<file path="config.mk">
export PLATFORM = asap7
export DESIGN_NAME = perceptron_train_ctrl
export DESIGN_NICKNAME = d
export VERILOG_FILES = /design/src/rtl/perceptron_pkg.sv /design/src/rtl/pcpt_sample_mem.sv /design/src/rtl/perceptron_train_ctrl.sv
export SDC_FILE = /design/constraint.sdc
export NUM_CORES = 1
export LEC_CHECK = 0
export ABC_AREA = 1
export BUFFER_PORTS_ARGS = -buffer_cell BUFx2_ASAP7_75t_R
export CORE_MARGIN = 1.2
export CORE_UTILIZATION = 65
export CORNER = WC
export CTS_BUF_LIST = BUFx8_ASAP7_75t_R
export DETAILED_ROUTE_END_ITERATION = 8
export PLACE_DENSITY = 0.91
export SLEW_MARGIN = 20
export SYNTH_ARGS = -nofsm -noshare
export SYNTH_HDL_FRONTEND = slang
export SYNTH_HIERARCHICAL = 1
export SYNTH_MINIMUM_KEEP_SIZE = 0
export SYNTH_SLANG_ARGS = --single-unit
</file>
<file path="constraint.sdc">
# times in ps, capacitances in fF
create_clock -name clk -period 1788 [get_ports clk]
set_input_delay 268.2 -clock clk [delete_from_list [all_inputs] [get_ports clk]]
set_output_delay 268.2 -clock clk [all_outputs]
set_load 0.5 [all_outputs]
</file>
<file path="src/rtl/perceptron_pkg.sv">
// Shared definitions for the perceptron training sequencer: state codes,
// result encodings and the label-to-result mapping.
package perceptron_pkg;

    localparam int PCPT_LATENCY_DEF = 2;

    localparam logic [1:0] RES_POS = 2'b01;
    localparam logic [1:0] RES_NEG = 2'b11;

    typedef logic [2:0] state_t;

    localparam state_t ST_IDLE      = 3'd0;
    localparam state_t ST_LOAD      = 3'd1;
    localparam state_t ST_PRESENT   = 3'd2;
    localparam state_t ST_CHECK     = 3'd3;
    localparam state_t ST_EPOCH_END = 3'd4;
    localparam state_t ST_FINISH    = 3'd5;

    function automatic logic [1:0] label_to_res(input logic label);
        return label ? RES_POS : RES_NEG;
    endfunction

endpackage

</file>
<file path="src/rtl/pcpt_sample_mem.sv">
// Sample store: synchronous write, asynchronous read, synchronous clear on
// active-low reset. Entry format is {label, vector[6:0]}.
module pcpt_sample_mem #(
    parameter int NUM_SAMPLES = 8,
    parameter int ADDR_W      = 3
) (
    input  logic              clk,
    input  logic              reset,
    input  logic              wr_en_i,
    input  logic [ADDR_W-1:0] wr_addr_i,
    input  logic [7:0]        wr_data_i,
    input  logic [ADDR_W-1:0] rd_addr_i,
    output logic [7:0]        rd_data_o
);

    logic [7:0] mem_q [NUM_SAMPLES];

    // NOTE: the store is a register file, so clearing every entry on reset is
    // cheap and makes a fresh run deterministic; a RAM macro would not allow it.
    always_ff @(posedge clk) begin
        if (!reset) begin
            for (int i = 0; i < NUM_SAMPLES; i++) begin
                mem_q[i] <= '0;
            end
        end else if (wr_en_i) begin
            mem_q[wr_addr_i] <= wr_data_i;
        end
    end

    assign rd_data_o = mem_q[rd_addr_i];

endmodule

</file>
<file path="src/rtl/perceptron_train_ctrl.sv">
// Training sequencer for the 7-input perceptron: presents stored samples epoch
// by epoch until an error-free epoch or the epoch limit. Option: PCPT_ROTATE_ORDER_EN.
module perceptron_train_ctrl
    import perceptron_pkg::*;
#(
    parameter int NUM_SAMPLES  = 8,
    parameter int ADDR_W       = 3,
    parameter int PCPT_LATENCY = PCPT_LATENCY_DEF,
    parameter int EPOCH_W      = 8
) (
    input  logic               clk,
    input  logic               reset,
    input  logic               cfg_wr,
    input  logic [ADDR_W-1:0]  cfg_addr,
    input  logic [7:0]         cfg_data,
    input  logic [ADDR_W:0]    sample_count,
    input  logic [7:0]         threshold_in,
    input  logic [EPOCH_W-1:0] max_epochs,
    input  logic               start,
    output logic [6:0]         pcpt_in,
    output logic [7:0]         pcpt_threshold,
    output logic               pcpt_exp_res,
    input  logic [1:0]         pcpt_result,
    output logic               busy,
    output logic               done,
    output logic               converged,
    output logic [EPOCH_W-1:0] epoch_count,
    output logic [ADDR_W:0]    error_count
);

    localparam int LAT_W = $clog2(PCPT_LATENCY + 1);

    state_t             state_q, state_d;
    logic [ADDR_W-1:0]  idx_q, idx_d;
    logic [ADDR_W-1:0]  cnt_q, cnt_d;
    logic [LAT_W-1:0]   lat_q, lat_d;
    logic [7:0]         thr_q, thr_d;
    logic [ADDR_W:0]    count_q, count_d;
    logic [EPOCH_W-1:0] max_q, max_d;
    logic [EPOCH_W-1:0] epoch_q, epoch_d;
    logic [ADDR_W:0]    err_q, err_d;
    logic               conv_q, conv_d;
    logic [6:0]         pcpt_in_q;
    logic               exp_q;
    logic [7:0]         rd_data;
    logic [ADDR_W:0]    last_pos;
    logic [ADDR_W-1:0]  idx_next;
`ifdef PCPT_ROTATE_ORDER_EN
    logic [ADDR_W-1:0]  start_idx_q, start_idx_d;
`endif

    pcpt_sample_mem #(
        .NUM_SAMPLES (NUM_SAMPLES),
        .ADDR_W      (ADDR_W)
    ) u_mem (
        .clk       (clk),
        .reset     (reset),
        .wr_en_i   (cfg_wr && (state_q == ST_IDLE)),
        .wr_addr_i (cfg_addr),
        .wr_data_i (cfg_data),
        .rd_addr_i (idx_d),
        .rd_data_o (rd_data)
    );

    // Index arithmetic wraps at the latched sample count, not at NUM_SAMPLES.
    assign last_pos = count_q - (ADDR_W + 1)'(1);
    assign idx_next = ({1'b0, idx_q} == last_pos) ? '0 : idx_q + ADDR_W'(1);

    always_comb begin
        // NOTE: every variable gets its hold value first so no path infers a latch.
        state_d = state_q;
        idx_d   = idx_q;
        cnt_d   = cnt_q;
        lat_d   = lat_q;
        thr_d   = thr_q;
        count_d = count_q;
        max_d   = max_q;
        epoch_d = epoch_q;
        err_d   = err_q;
        conv_d  = conv_q;
`ifdef PCPT_ROTATE_ORDER_EN
        start_idx_d = start_idx_q;
`endif
        case (state_q)
            ST_IDLE: begin
                if (start) begin
                    state_d = ST_LOAD;
                    thr_d   = threshold_in;
                    count_d = sample_count;
                    max_d   = max_epochs;
                end
            end
            ST_LOAD: begin
                epoch_d = '0;
                err_d   = '0;
                conv_d  = 1'b0;
                idx_d   = '0;
                cnt_d   = '0;
                lat_d   = '0;
`ifdef PCPT_ROTATE_ORDER_EN
                start_idx_d = '0;
`endif
                if (count_q == '0 || count_q > (ADDR_W + 1)'(NUM_SAMPLES) || max_q == '0) begin
                    state_d = ST_FINISH;
                end else begin
                    state_d = ST_PRESENT;
                end
            end
            ST_PRESENT: begin
                if (lat_q == LAT_W'(PCPT_LATENCY - 1)) begin
                    lat_d   = '0;
                    state_d = ST_CHECK;
                end else begin
                    lat_d = lat_q + LAT_W'(1);
                end
            end
            ST_CHECK: begin
                if (pcpt_result != label_to_res(exp_q) && err_q != '1) begin
                    err_d = err_q + (ADDR_W + 1)'(1);
                end
                if ({1'b0, cnt_q} == last_pos) begin
                    state_d = ST_EPOCH_END;
                end else begin
                    cnt_d   = cnt_q + ADDR_W'(1);
                    idx_d   = idx_next;
                    state_d = ST_PRESENT;
                end
            end
            ST_EPOCH_END: begin
                if (epoch_q != '1) begin
                    epoch_d = epoch_q + EPOCH_W'(1);
                end
                if (err_q == '0) begin
                    conv_d  = 1'b1;
                    state_d = ST_FINISH;
                end else if (({1'b0, epoch_q} + (EPOCH_W + 1)'(1)) == {1'b0, max_q}) begin
                    state_d = ST_FINISH;
                end else begin
                    err_d   = '0;
                    cnt_d   = '0;
                    state_d = ST_PRESENT;
`ifdef PCPT_ROTATE_ORDER_EN
                    start_idx_d = ({1'b0, start_idx_q} == last_pos) ? '0 : start_idx_q + ADDR_W'(1);
                    idx_d       = start_idx_d;
`else
                    idx_d       = '0;
`endif
                end
            end
            ST_FINISH: state_d = ST_IDLE;
            default:   state_d = ST_IDLE;
        endcase
    end

    // NOTE: sequential state uses non-blocking assignments so every register
    // samples the pre-edge values regardless of statement order.
    always_ff @(posedge clk) begin
        if (!reset) begin
            state_q   <= ST_IDLE;
            idx_q     <= '0;
            cnt_q     <= '0;
            lat_q     <= '0;
            thr_q     <= '0;
            count_q   <= '0;
            max_q     <= '0;
            epoch_q   <= '0;
            err_q     <= '0;
            conv_q    <= 1'b0;
            pcpt_in_q <= '0;
            exp_q     <= 1'b0;
        end else begin
            state_q <= state_d;
            idx_q   <= idx_d;
            cnt_q   <= cnt_d;
            lat_q   <= lat_d;
            thr_q   <= thr_d;
            count_q <= count_d;
            max_q   <= max_d;
            epoch_q <= epoch_d;
            err_q   <= err_d;
            conv_q  <= conv_d;
            // Sample is captured on entry to PRESENT and held through CHECK.
            if (state_d == ST_PRESENT && state_q != ST_PRESENT) begin
                pcpt_in_q <= rd_data[6:0];
                exp_q     <= rd_data[7];
            end
        end
    end

`ifdef PCPT_ROTATE_ORDER_EN
    always_ff @(posedge clk) begin
        if (!reset) begin
            start_idx_q <= '0;
        end else begin
            start_idx_q <= start_idx_d;
        end
    end
`endif

    assign pcpt_in        = pcpt_in_q;
    assign pcpt_exp_res   = exp_q;
    assign pcpt_threshold = thr_q;
    assign busy           = (state_q == ST_LOAD) || (state_q == ST_PRESENT) ||
                            (state_q == ST_CHECK) || (state_q == ST_EPOCH_END);
    assign done           = (state_q == ST_FINISH);
    assign converged      = conv_q;
    assign epoch_count    = epoch_q;
    assign error_count    = err_q;

endmodule
</file>
### After elaboration in Yosys (flattened, before gate mapping)

Memories as Yosys holds them, arrays and structs flattened. A register that Yosys moved wholly into a read port is not among the register bits.
Index checks and enable logic that the tools add are counted.

| word-level totals | value |
|---|---|
| bits in registers | 44 |
| RAM bits | 64 |
| output and inout port bits | 31 |
| word-level logic and storage cells | 95 |
| memories kept | 1 |

Memories:

| name | words | width | rd ports | clocked after memory_dff | write ports | line | source |
|---|---|---|---|---|---|---|---|
| u_mem.mem_q | 8 | 8 | 1 | 1 | 8 | pcpt_sample_mem.sv:16 | `logic [7:0] mem_q [NUM_SAMPLES];` |

| operators by class | value |
|---|---|
| $add $sub $neg | 7 |
| magnitude comparators | 1 |
| equality and inequality tests | 20 |
| multiplexer cells | 34 |
| reductions and logical operators | 22 |

Operators with widths:

| cell | number |
|---|---|
| 3-bit 2-to-1 mux | 14 |
| 3-bit one-hot mux with 3 select lines | 2 |
| 8-bit 2-to-1 mux | 2 |
| 8-bit one-hot mux with 2 select lines | 1 |
| 3-bit one-hot mux with 5 select lines | 1 |
| 4-bit 2-to-1 mux | 3 |
| 2-bit inequality test, second input constant | 6 |
| 4-bit one-hot mux with 3 select lines | 1 |
| 8-bit by 1-bit adder with 9-bit output, second input constant | 1 |
| 3-bit by 2-bit == test with 1-bit output, second input constant | 3 |
| 9-bit by 8-bit == test with 1-bit output | 1 |
| 8-bit by 1-bit adder with 8-bit output, second input constant | 1 |
| 3-bit by 4-bit == test with 1-bit output | 2 |
| 4-bit zero test | 2 |
| 8-bit zero test | 1 |
| 8-bit inequality test, second input constant | 1 |
| 4-bit AND reduction | 2 |
| 8-bit OR reduction | 1 |
| 3-bit by 1-bit adder with 3-bit output, second input constant | 2 |
| 3-bit == test, second input constant | 2 |
| 1-bit 2-to-1 mux | 6 |
| 2-bit AND reduction | 3 |
| 1-bit logical OR | 5 |
| 4-bit by 1-bit adder with 4-bit output, second input constant | 1 |
| other kinds (16) | 20 |

### Depth between registers and ports, before layout

Gate-level depths: netlist of the first run.

| logic depth | value |
|---|---|
| depth in word-level cells | 7 |
| depth in mapped cells | 20 |
| mapped depth without buffers | 17 |

### By module

Netlist of the first run, hierarchy kept.

By module, submodules not included:

| module | times used | cells each | area each (sq um) |
|---|---|---|---|
| pcpt_sample_mem | 1 | 353 | 52.648 |
| perceptron_train_ctrl | 1 | 386 | 46.948 |

### Worst setup path before layout of the first run

No wires, ideal clock.

| timing | value |
|---|---|
| path type | flip-flop to flip-flop |
| start point | register epoch_q[1] (netlist: epoch_count[1]) |
| end point | register pcpt_in_q[6] (netlist: pcpt_in[6]) (read register of u_mem.mem_q) |
| setup time | 30.0 ps |
| data arrival time | 685.1 ps |
| slack | 1,072.9 ps |
| stages on the path, launching flop included | 19 |
| path buffers | 2 |
| clock period less this slack | 715.1 ps |
| cell sequence | DFFHQNx1 -> NOR2x2 -> AND2x4 -> AND2x2 -> OAI21x1 -> NAND2x1 -> NAND2x1 -> NOR3x1 -> NAND2x1 -> NAND3x2 -> NAND2x1 -> NAND2x1 -> BUFx2 -> BUFx2 -> AOI21x1 -> AOI21x1 -> AOI22x1 -> OAI21x1 -> NOR2x2 |

| on the way | value |
|---|---|
| elaborated cells between the ends (all ways) | 10 |

RTL lines:

| item | line | source |
|---|---|---|
| from (decl) | perceptron_train_ctrl.sv:40 | `logic [EPOCH_W-1:0] epoch_q, epoch_d;` |
| from (signal assigned) | perceptron_train_ctrl.sv:179 | `epoch_q <= epoch_d;` |
| 8-bit by 1-bit adder with 9-bit output | perceptron_train_ctrl.sv:136 | `end else if (({1'b0, epoch_q} + (EPOCH_W + 1)'(1)) == {1'b0, max_q}) begin` |
| 9-bit by 8-bit == test with 1-bit output | perceptron_train_ctrl.sv:136 |  |
| 3-bit 2-to-1 mux | perceptron_train_ctrl.sv:136 |  |
| 3-bit 2-to-1 mux | perceptron_train_ctrl.sv:133 | `if (err_q == '0) begin` |
| 3-bit one-hot mux with 3 select lines | perceptron_train_ctrl.sv:84 | `case (state_q)` |
| named net idx_d[1] | perceptron_train_ctrl.sv:34 | `logic [ADDR_W-1:0] idx_q, idx_d;` |
| to (decl) | perceptron_train_ctrl.sv:43 | `logic [6:0] pcpt_in_q;` |

The timed path passes the listed nets, and every way through them passes these cells.
A chain may end at the register's enable or synchronous reset.

### Final worst setup path of the first run

| timing | value |
|---|---|
| start point | register epoch_q[0] (netlist: epoch_count[0]) |
| end point | register pcpt_in_q[3] (netlist: pcpt_in[3]) (read register of u_mem.mem_q) |

Same word-level chain as after synthesis.

==> impl_metrics.py, run 1 <==
metrics = {
    "status": {
        "status": "complete, no violations",
    },
    "yosys": {
        "synth_ff_type": "DFFHQNx1",
        "synth_compound_area_share_pct": 28.02,
        "synthTopCellsByArea": "DFFHQNx1, OAI21x1, NAND3x1",
        "yosys.area_share.xor_xnor_pct": 2.430,
        "synth_nets": 776,
        "synthAdderAreaFrac_pct": 0,
        "postSynth.asyncResetShare_pct": 0,
        "ys.warnings.count": 33,
        "yosys.area.top_type": "DFFHQNx1",
        "synth_comb_area_leader": "compound AO/OA/AOI/OAI gates",
        "syn_area_per_cell_um2": 0.1348,
        "synth_common_cells": "DFFHQNx1, OAI21x1, INVx1",
        "synthCells": 739,
        "synth-simple-area-share_pct": 26.80,
        "yosys_register_bits": 116,
        "synth_cell_types": 33,
        "synth_area_um2": 99.60,
        "synth_top_area_share_pct": 33.96,
        "yosysSeqAreaShare_pct": 33.96,
    },
    "pwr": {
        "p_leak_nw": 1333,
        "p_total_mw": 0.2532,
        "powerDensity_mw_per_mm2": 2365,
        "peakVddDrop_v": 0.0009186,
    },
    "setup_path": {
        "worstPathArrival_ps": 946,
        "critPathMaxFanout": 49,
        "worstSetupPathType": "register to register",
        "reg2reg_depth": 18,
        "worstPathRequired_ps": 1853,
        "worstSetupStartpointType": "register",
        "end_kind": "register",
    },
    "route": {
        "drtIter0Drc": 144,
        "drc": 0,
        "wire_per_inst_um": 1.974,
        "vias_per_cell": 7.329,
        "final_antenna_net_count": 0,
        "wl_um": 1741,
        "dr.pass1.iters": 4,
        "vias": 6464,
    },
    "clock_network": {
        "htree_levels": 4,
        "clock_path_buffers": 2,
        "clock_latency_ps": 89,
        "cts_buffers": 17,
        "clk_pin_slew_ps": 22,
        "cts_tree": "done",
        "cts_hold_buf": 0,
        "cts_sinks": 116,
        "cts_setup_buffers": 0,
        "ctsResizeCount": 0,
        "cts_root_buffer": "BUFx8",
    },
    "floorplan": {
        "rows": 45,
        "start_util_pct": 66.58,
        "io_pins": 68,
        "die_w_um": 14.78,
        "coreArea_um2": 149.6,
        "die_area_um2": 218.4,
        "die_h_um": 14.78,
    },
    "placed_design": {
        "hpwlAfterDp_um": 1335,
        "port_buffers": 67,
        "gp_congestion": 0.5835,
    },
    "cells_and_area": {
        "post-route-util_pct": 71.56,
        "finalNetCount": 817,
        "drive_gt1_share_pct": 29.29,
        "syn_to_final_growth_pct": 7.480,
        "antenna_cells": 0,
        "fillers": 681,
    },
    "timing": {
        "fmax_ghz": 1.135,
        "rsz0062_at_grt": "false",
        "final_max_slew_viol_count": 0,
        "finalHoldViolCount": 0,
        "min_period_over_period_pct": 49.28,
        "final.min_clock_period_ps": 881.1,
        "setup_viol": 0,
        "setup_tns_ps": 0,
        "holdWs_ps": 77.36,
        "relSlewSlack_pct": 25.53,
        "finClkSkew_ps": 6.815,
        "tightestPinTransition_ps": 238.3,
    },
    "grt": {
        "first_global_vias": 6177,
        "grt_pass1_wl_um": 2893,
        "grt_use_total_pct": 10.29,
        "grt_max_degree": 50,
        "overflow": 0,
    },
    "run": {
        "cap_violations": 0,
    },
    "min_path": {
        "hold_depth": 1,
        "min_path_type": "register to register",
    },
}
## kinds of logic (layout without fill, tap and decap cells)
| logic type | Yosys count | count (layout) |
|---|---|---|
| AOI/OAI and AO/OA | 244 | 244 |
| xor gates and xnor gates | 15 | 15 |
| buffers and inverters | 139 | 192 |
| DFF | 116 | 116 |
| and+or+nand+nor | 225 | 225 |
## final timing paths
check	from	to	slack [ps]
worst max register to register	epoch_count[0]	pcpt_in[3]	907
worst min register to register	u_mem/mem_q[4][3]	u_mem/mem_q[4][3]	77
worst max-delay path	epoch_count[0]	pcpt_in[3]	907
worst min-delay path	u_mem/mem_q[4][3]	u_mem/mem_q[4][3]	77
## registers in the layout (all words and copies together), names as in the netlist, 3 cells and up
name / count
cnt_q: 3
count_q: 4
epoch_count: 8
error_count: 4
idx_q: 3
max_q: 8
pcpt_in: 7
pcpt_threshold: 8
state_q: 3
u_mem/mem_q: 64
## area by class of cell
cell class / instances / area, um2 / area share [%]
Clock inverter: 12 / 0.7873 / 0.7355
Tap cell: 90 / 2.624 / 2.452
Sequential cell: 116 / 33.83 / 31.60
Clock buffer: 19 / 3.324 / 3.105
Inverter: 88 / 4.082 / 3.814
Multi-Input combinational cell: 484 / 57.02 / 53.27
Timing Repair Buffer: 73 / 5.380 / 5.026
## metal layers
metal	vias up	wire length (um)	GRT usage, %
M6	0	0	0
M4	61	157	3.105
M7	-	0	0
M5	0	59	3.089
M1	2524	-	-
M3	371	884	20.84
M2	3508	639	22.92
## per-stage QoR
step	cell area, um2	worst slack [ps]	std cells
2_1_floorplan	99.60	1073	739
3_3_place_gp	102.9	954.1	851
3_5_place_dp	102.9	921.7	851
4_1_cts	107.0	911.8	882
5_1_grt	107.0	868.6	882
6_report	107.0	906.9	882
## critical path, stage by stage (launching register included)
cell and delay, ps:
DFFHQNx1 119, NOR2x2 61, AND2x4 56, NAND2x2 26
NAND2x2 21, NOR2x1 22, OAI21x1 20, NOR3x1 38
NAND2x1 32, NAND3x2 43, NAND2x1 33, NAND2x1 26
BUFx5 88, INVx2 102, NAND2x1 44, AOI21x1 29
AOI22x1 38, OAI21x1 26, NOR2x2 18
## cells in the final DEF, fill, tap and decap left out, types with 13 or more instances in the layout
master,Yosys,routed
AND2x2,31,31
AND3x1,13,13
AOI21x1,65,65
BUFx2,34,71
BUFx8,2,19
DFFHQNx1,116,116
INVx1,77,79
NAND2x1,54,54
NAND3x1,69,69
NOR2x1,20,20
NOR2x2,17,17
OA21x2,38,38
OAI21x1,116,116
## power by group
group / total [mW] / internal (mW) / switching, mW
Combinational: 0.110 / 0.0498 / 0.0593
Sequential: 0.0899 / 0.0807 / 0.00896
Clock: 0.0532 / 0.0297 / 0.0235
(Power assumes the default switching activity.)
==> inputs of run 2 (changes only) <==
--- a/config.mk
+++ b/config.mk
@@ -5,14 +5,14 @@
 export SDC_FILE = /design/constraint.sdc
 export NUM_CORES = 1
 export LEC_CHECK = 0
-export ABC_AREA = 1
+export ABC_AREA = 0
 export BUFFER_PORTS_ARGS = -buffer_cell BUFx2_ASAP7_75t_R
 export CORE_MARGIN = 1.2
-export CORE_UTILIZATION = 65
+export CORE_UTILIZATION = 61
 export CORNER = WC
 export CTS_BUF_LIST = BUFx8_ASAP7_75t_R
 export DETAILED_ROUTE_END_ITERATION = 8
-export PLACE_DENSITY = 0.91
+export PLACE_DENSITY = 0.86
 export SLEW_MARGIN = 20
 export SYNTH_ARGS = -nofsm -noshare
 export SYNTH_HDL_FRONTEND = slang
==> constraint.sdc (replaced) <==
# times in ps, capacitances in fF
create_clock -name clk -period 880 [get_ports clk]
set_input_delay 132 -clock clk [delete_from_list [all_inputs] [get_ports clk]]
set_output_delay 132 -clock clk [all_outputs]
set_load 0.5 [all_outputs]
==> impl_metrics.py, run 2 <==
metrics = {
    "pwr": {
        "p_total_mw": 0.4464,
        "peakVddDrop_v": 0.001543,
        "powerDensity_mw_per_mm2": 4628,
        "p_leak_nw": 1263,
    },
    "cells_and_area": {
        "syn_to_final_growth_pct": 6.385,
        "final_common_cell": "DFFHQNx1",
        "design_area_um2": 96.45,
        "largest_reg_flops": 64,
        "top_register": "u_mem/mem_q",
        "drive_gt1_share_pct": 29.57,
        "finalNetCount": 815,
        "layoutNonFillerInstCount": 876,
        "final_cell_mix": "DFFHQNx1, INVx1, AO21x1",
        "antenna_cells": 0,
    },
    "yosys": {
        "synthCells": 754,
        "synth_area_um2": 90.66,
        "synth_ff_type": "DFFHQNx1",
        "yosysSeqAreaShare_pct": 37.31,
        "synthTopCellsByArea": "DFFHQNx1, AO21x1, AND3x1",
        "synth_nets": 791,
        "synthMostInstantiatedCell": "DFFHQNx1",
        "yosys.area.top_type": "DFFHQNx1",
        "postSynth.asyncResetShare_pct": 0,
        "ys.warnings.count": 33,
        "synth_common_cells": "DFFHQNx1, INVx1, AO21x1",
        "yosys_register_bits": 116,
        "synth_top_area_share_pct": 37.31,
        "synth_cell_types": 36,
        "syn_area_per_cell_um2": 0.1202,
    },
    "grt": {
        "overflow": 0,
        "first_global_vias": 6086,
        "grt_use_total_pct": 10.59,
        "grt_max_degree": 81,
        "grt_pass1_wl_um": 2883,
    },
    "setup_path": {
        "rrSetupSlack_ps": 102,
        "end_kind": "register",
        "reg2reg_depth": 11,
        "worstPathRequired_ps": 958,
        "worstPathArrival_ps": 857,
        "worstSetupPathType": "register to register",
        "critPathMaxFanout": 26,
        "timing.rr.end": "pcpt_in[3]",
        "worstSetupStartpointType": "register",
        "reg2reg_from": "epoch_count[1]",
    },
    "placed_design": {
        "port_buffers": 67,
        "dp_cells": 847,
        "gp_congestion": 0.5571,
        "placed_area_um2": 92.07,
        "hpwlAfterDp_um": 1276,
        "preCtsSetupSlack_ps": 116.5,
    },
    "timing": {
        "final.min_clock_period_ps": 778.4,
        "setup_tns_ps": 0,
        "finClkSkew_ps": 5.168,
        "final_max_slew_viol_count": 0,
        "layout_setup_ws_ps": 101.6,
        "fmax_ghz": 1.285,
        "rsz0062_at_grt": "false",
        "setup_viol": 0,
        "relSlewSlack_pct": 29.39,
        "tightestPinTransition_ps": 225.9,
        "finalHoldViolCount": 0,
        "min_period_over_period_pct": 88.46,
    },
    "floorplan": {
        "die_h_um": 14.59,
        "coreArea_um2": 143.7,
        "io_pins": 68,
        "rows": 44,
        "die_area_um2": 212.9,
        "start_util_pct": 63.09,
        "die_w_um": 14.59,
    },
    "clock_network": {
        "cts_buffers": 17,
        "cts_root_buffer": "BUFx8",
        "cts_setup_buffers": 0,
        "cts_tree": "done",
        "cts_sinks": 116,
        "clk_pin_slew_ps": 21,
        "ctsResizeCount": 0,
        "clock_latency_ps": 88,
        "htree_levels": 4,
        "cts_hold_buf": 0,
        "clock_path_buffers": 2,
    },
    "route": {
        "wire_per_inst_um": 2.088,
        "vias": 6639,
        "drtIter0Drc": 125,
        "vias_per_cell": 7.579,
        "drc": 0,
        "dr.pass1.iters": 4,
        "wl_um": 1829,
        "final_antenna_net_count": 0,
    },
    "run": {
        "cap_violations": 0,
    },
    "min_path": {
        "min_path_type": "register to register",
        "hold_path_end": "lat_q[1]",
        "hold_depth": 2,
        "hold_start": "lat_q[1]",
    },
    "status": {
        "status": "complete, no violations",
    },
}
-- run 2: cell types whose count changed after synthesis, sizes merged, moves of 19 or more --
cell	before	now
NAND3	71	2
INV	88	116
OAI21	116	2
AO21	8	98
OA21	38	18
AOI21	65	8
NOR2	37	18
AND3	13	86
OA211	9	62
-- run 2: final cells by class --
cell class / count / area [um2]
clock buffers: 23 / 4.024
clock inverters: 6 / 0.3499
fillers: 723 / 47.25
inverters: 116 / 5.132
multi-input cells: 454 / 45.14
flip-flops and latches: 116 / 33.83
well taps: 88 / 2.566
repair buffers: 73 / 5.409
-- run 2: per-stage QoR --
stage                     utilization, %  hold WS (ps)
after floorplan                        -         87.27
after global placement             64.07         89.90
after detailed placement           64.07         91.31
after CTS                          67.12         90.82
after global routing               67.12         88.03
final                              67.12         93.20
-- run 2: routing by layer --
metal | up-vias | routed length (um) | track usage (%)
M4 | 59 | 243 | 3.818
M1 | 2588 | - | -
M7 | - | 0 | 0
M3 | 501 | 879 | 20.72
M5 | 0 | 61 | 3.770
M2 | 3491 | 645 | 23.45
M6 | 0 | 0 | 0
-- run 2: kinds of logic (layout without fill, tap and decap cells) --
logic type / after synthesis / in the layout / synth area share (%)
AO/OA/AOI/OAI: 200 / 200 / 22.74
XOR/XNOR: 18 / 18 / 3.200
flip-flops: 116 / 116 / 37.31
AND/OR/NAND/NOR: 236 / 236 / 23.85
buffers and inverters: 184 / 218 / 12.90
-- run 2: where the power goes --
part           switching [mW]  internal [mW]
Clock                  0.0446         0.0701
Combinational          0.0782         0.0827
Sequential             0.0133          0.156
-- run 2: critical path, cell delays in order (launching register included) --
cell      delay (ps)
DFFHQNx1         120
OR5x1            111
OAI21x1           27
AND4x1            50
AND2x2            43
AO211x2           55
OA21x2            73
BUFx3             86
NAND2x1           26
OA211x2           61
OR4x1             59
OA211x2           49
-- run 2: how the worst max path moves through the flow --
stage                     cells past startpoint           start          to  slack, ps
after floorplan                              13  epoch_count[2]  pcpt_in[6]        195
after global placement                       11  epoch_count[1]  pcpt_in[3]        131
after detailed placement                     11  epoch_count[1]  pcpt_in[3]        117
after CTS                                    11  epoch_count[1]  pcpt_in[3]        109
after global routing                         11  epoch_count[1]  pcpt_in[4]         80
final                                        11  epoch_count[1]  pcpt_in[3]        102
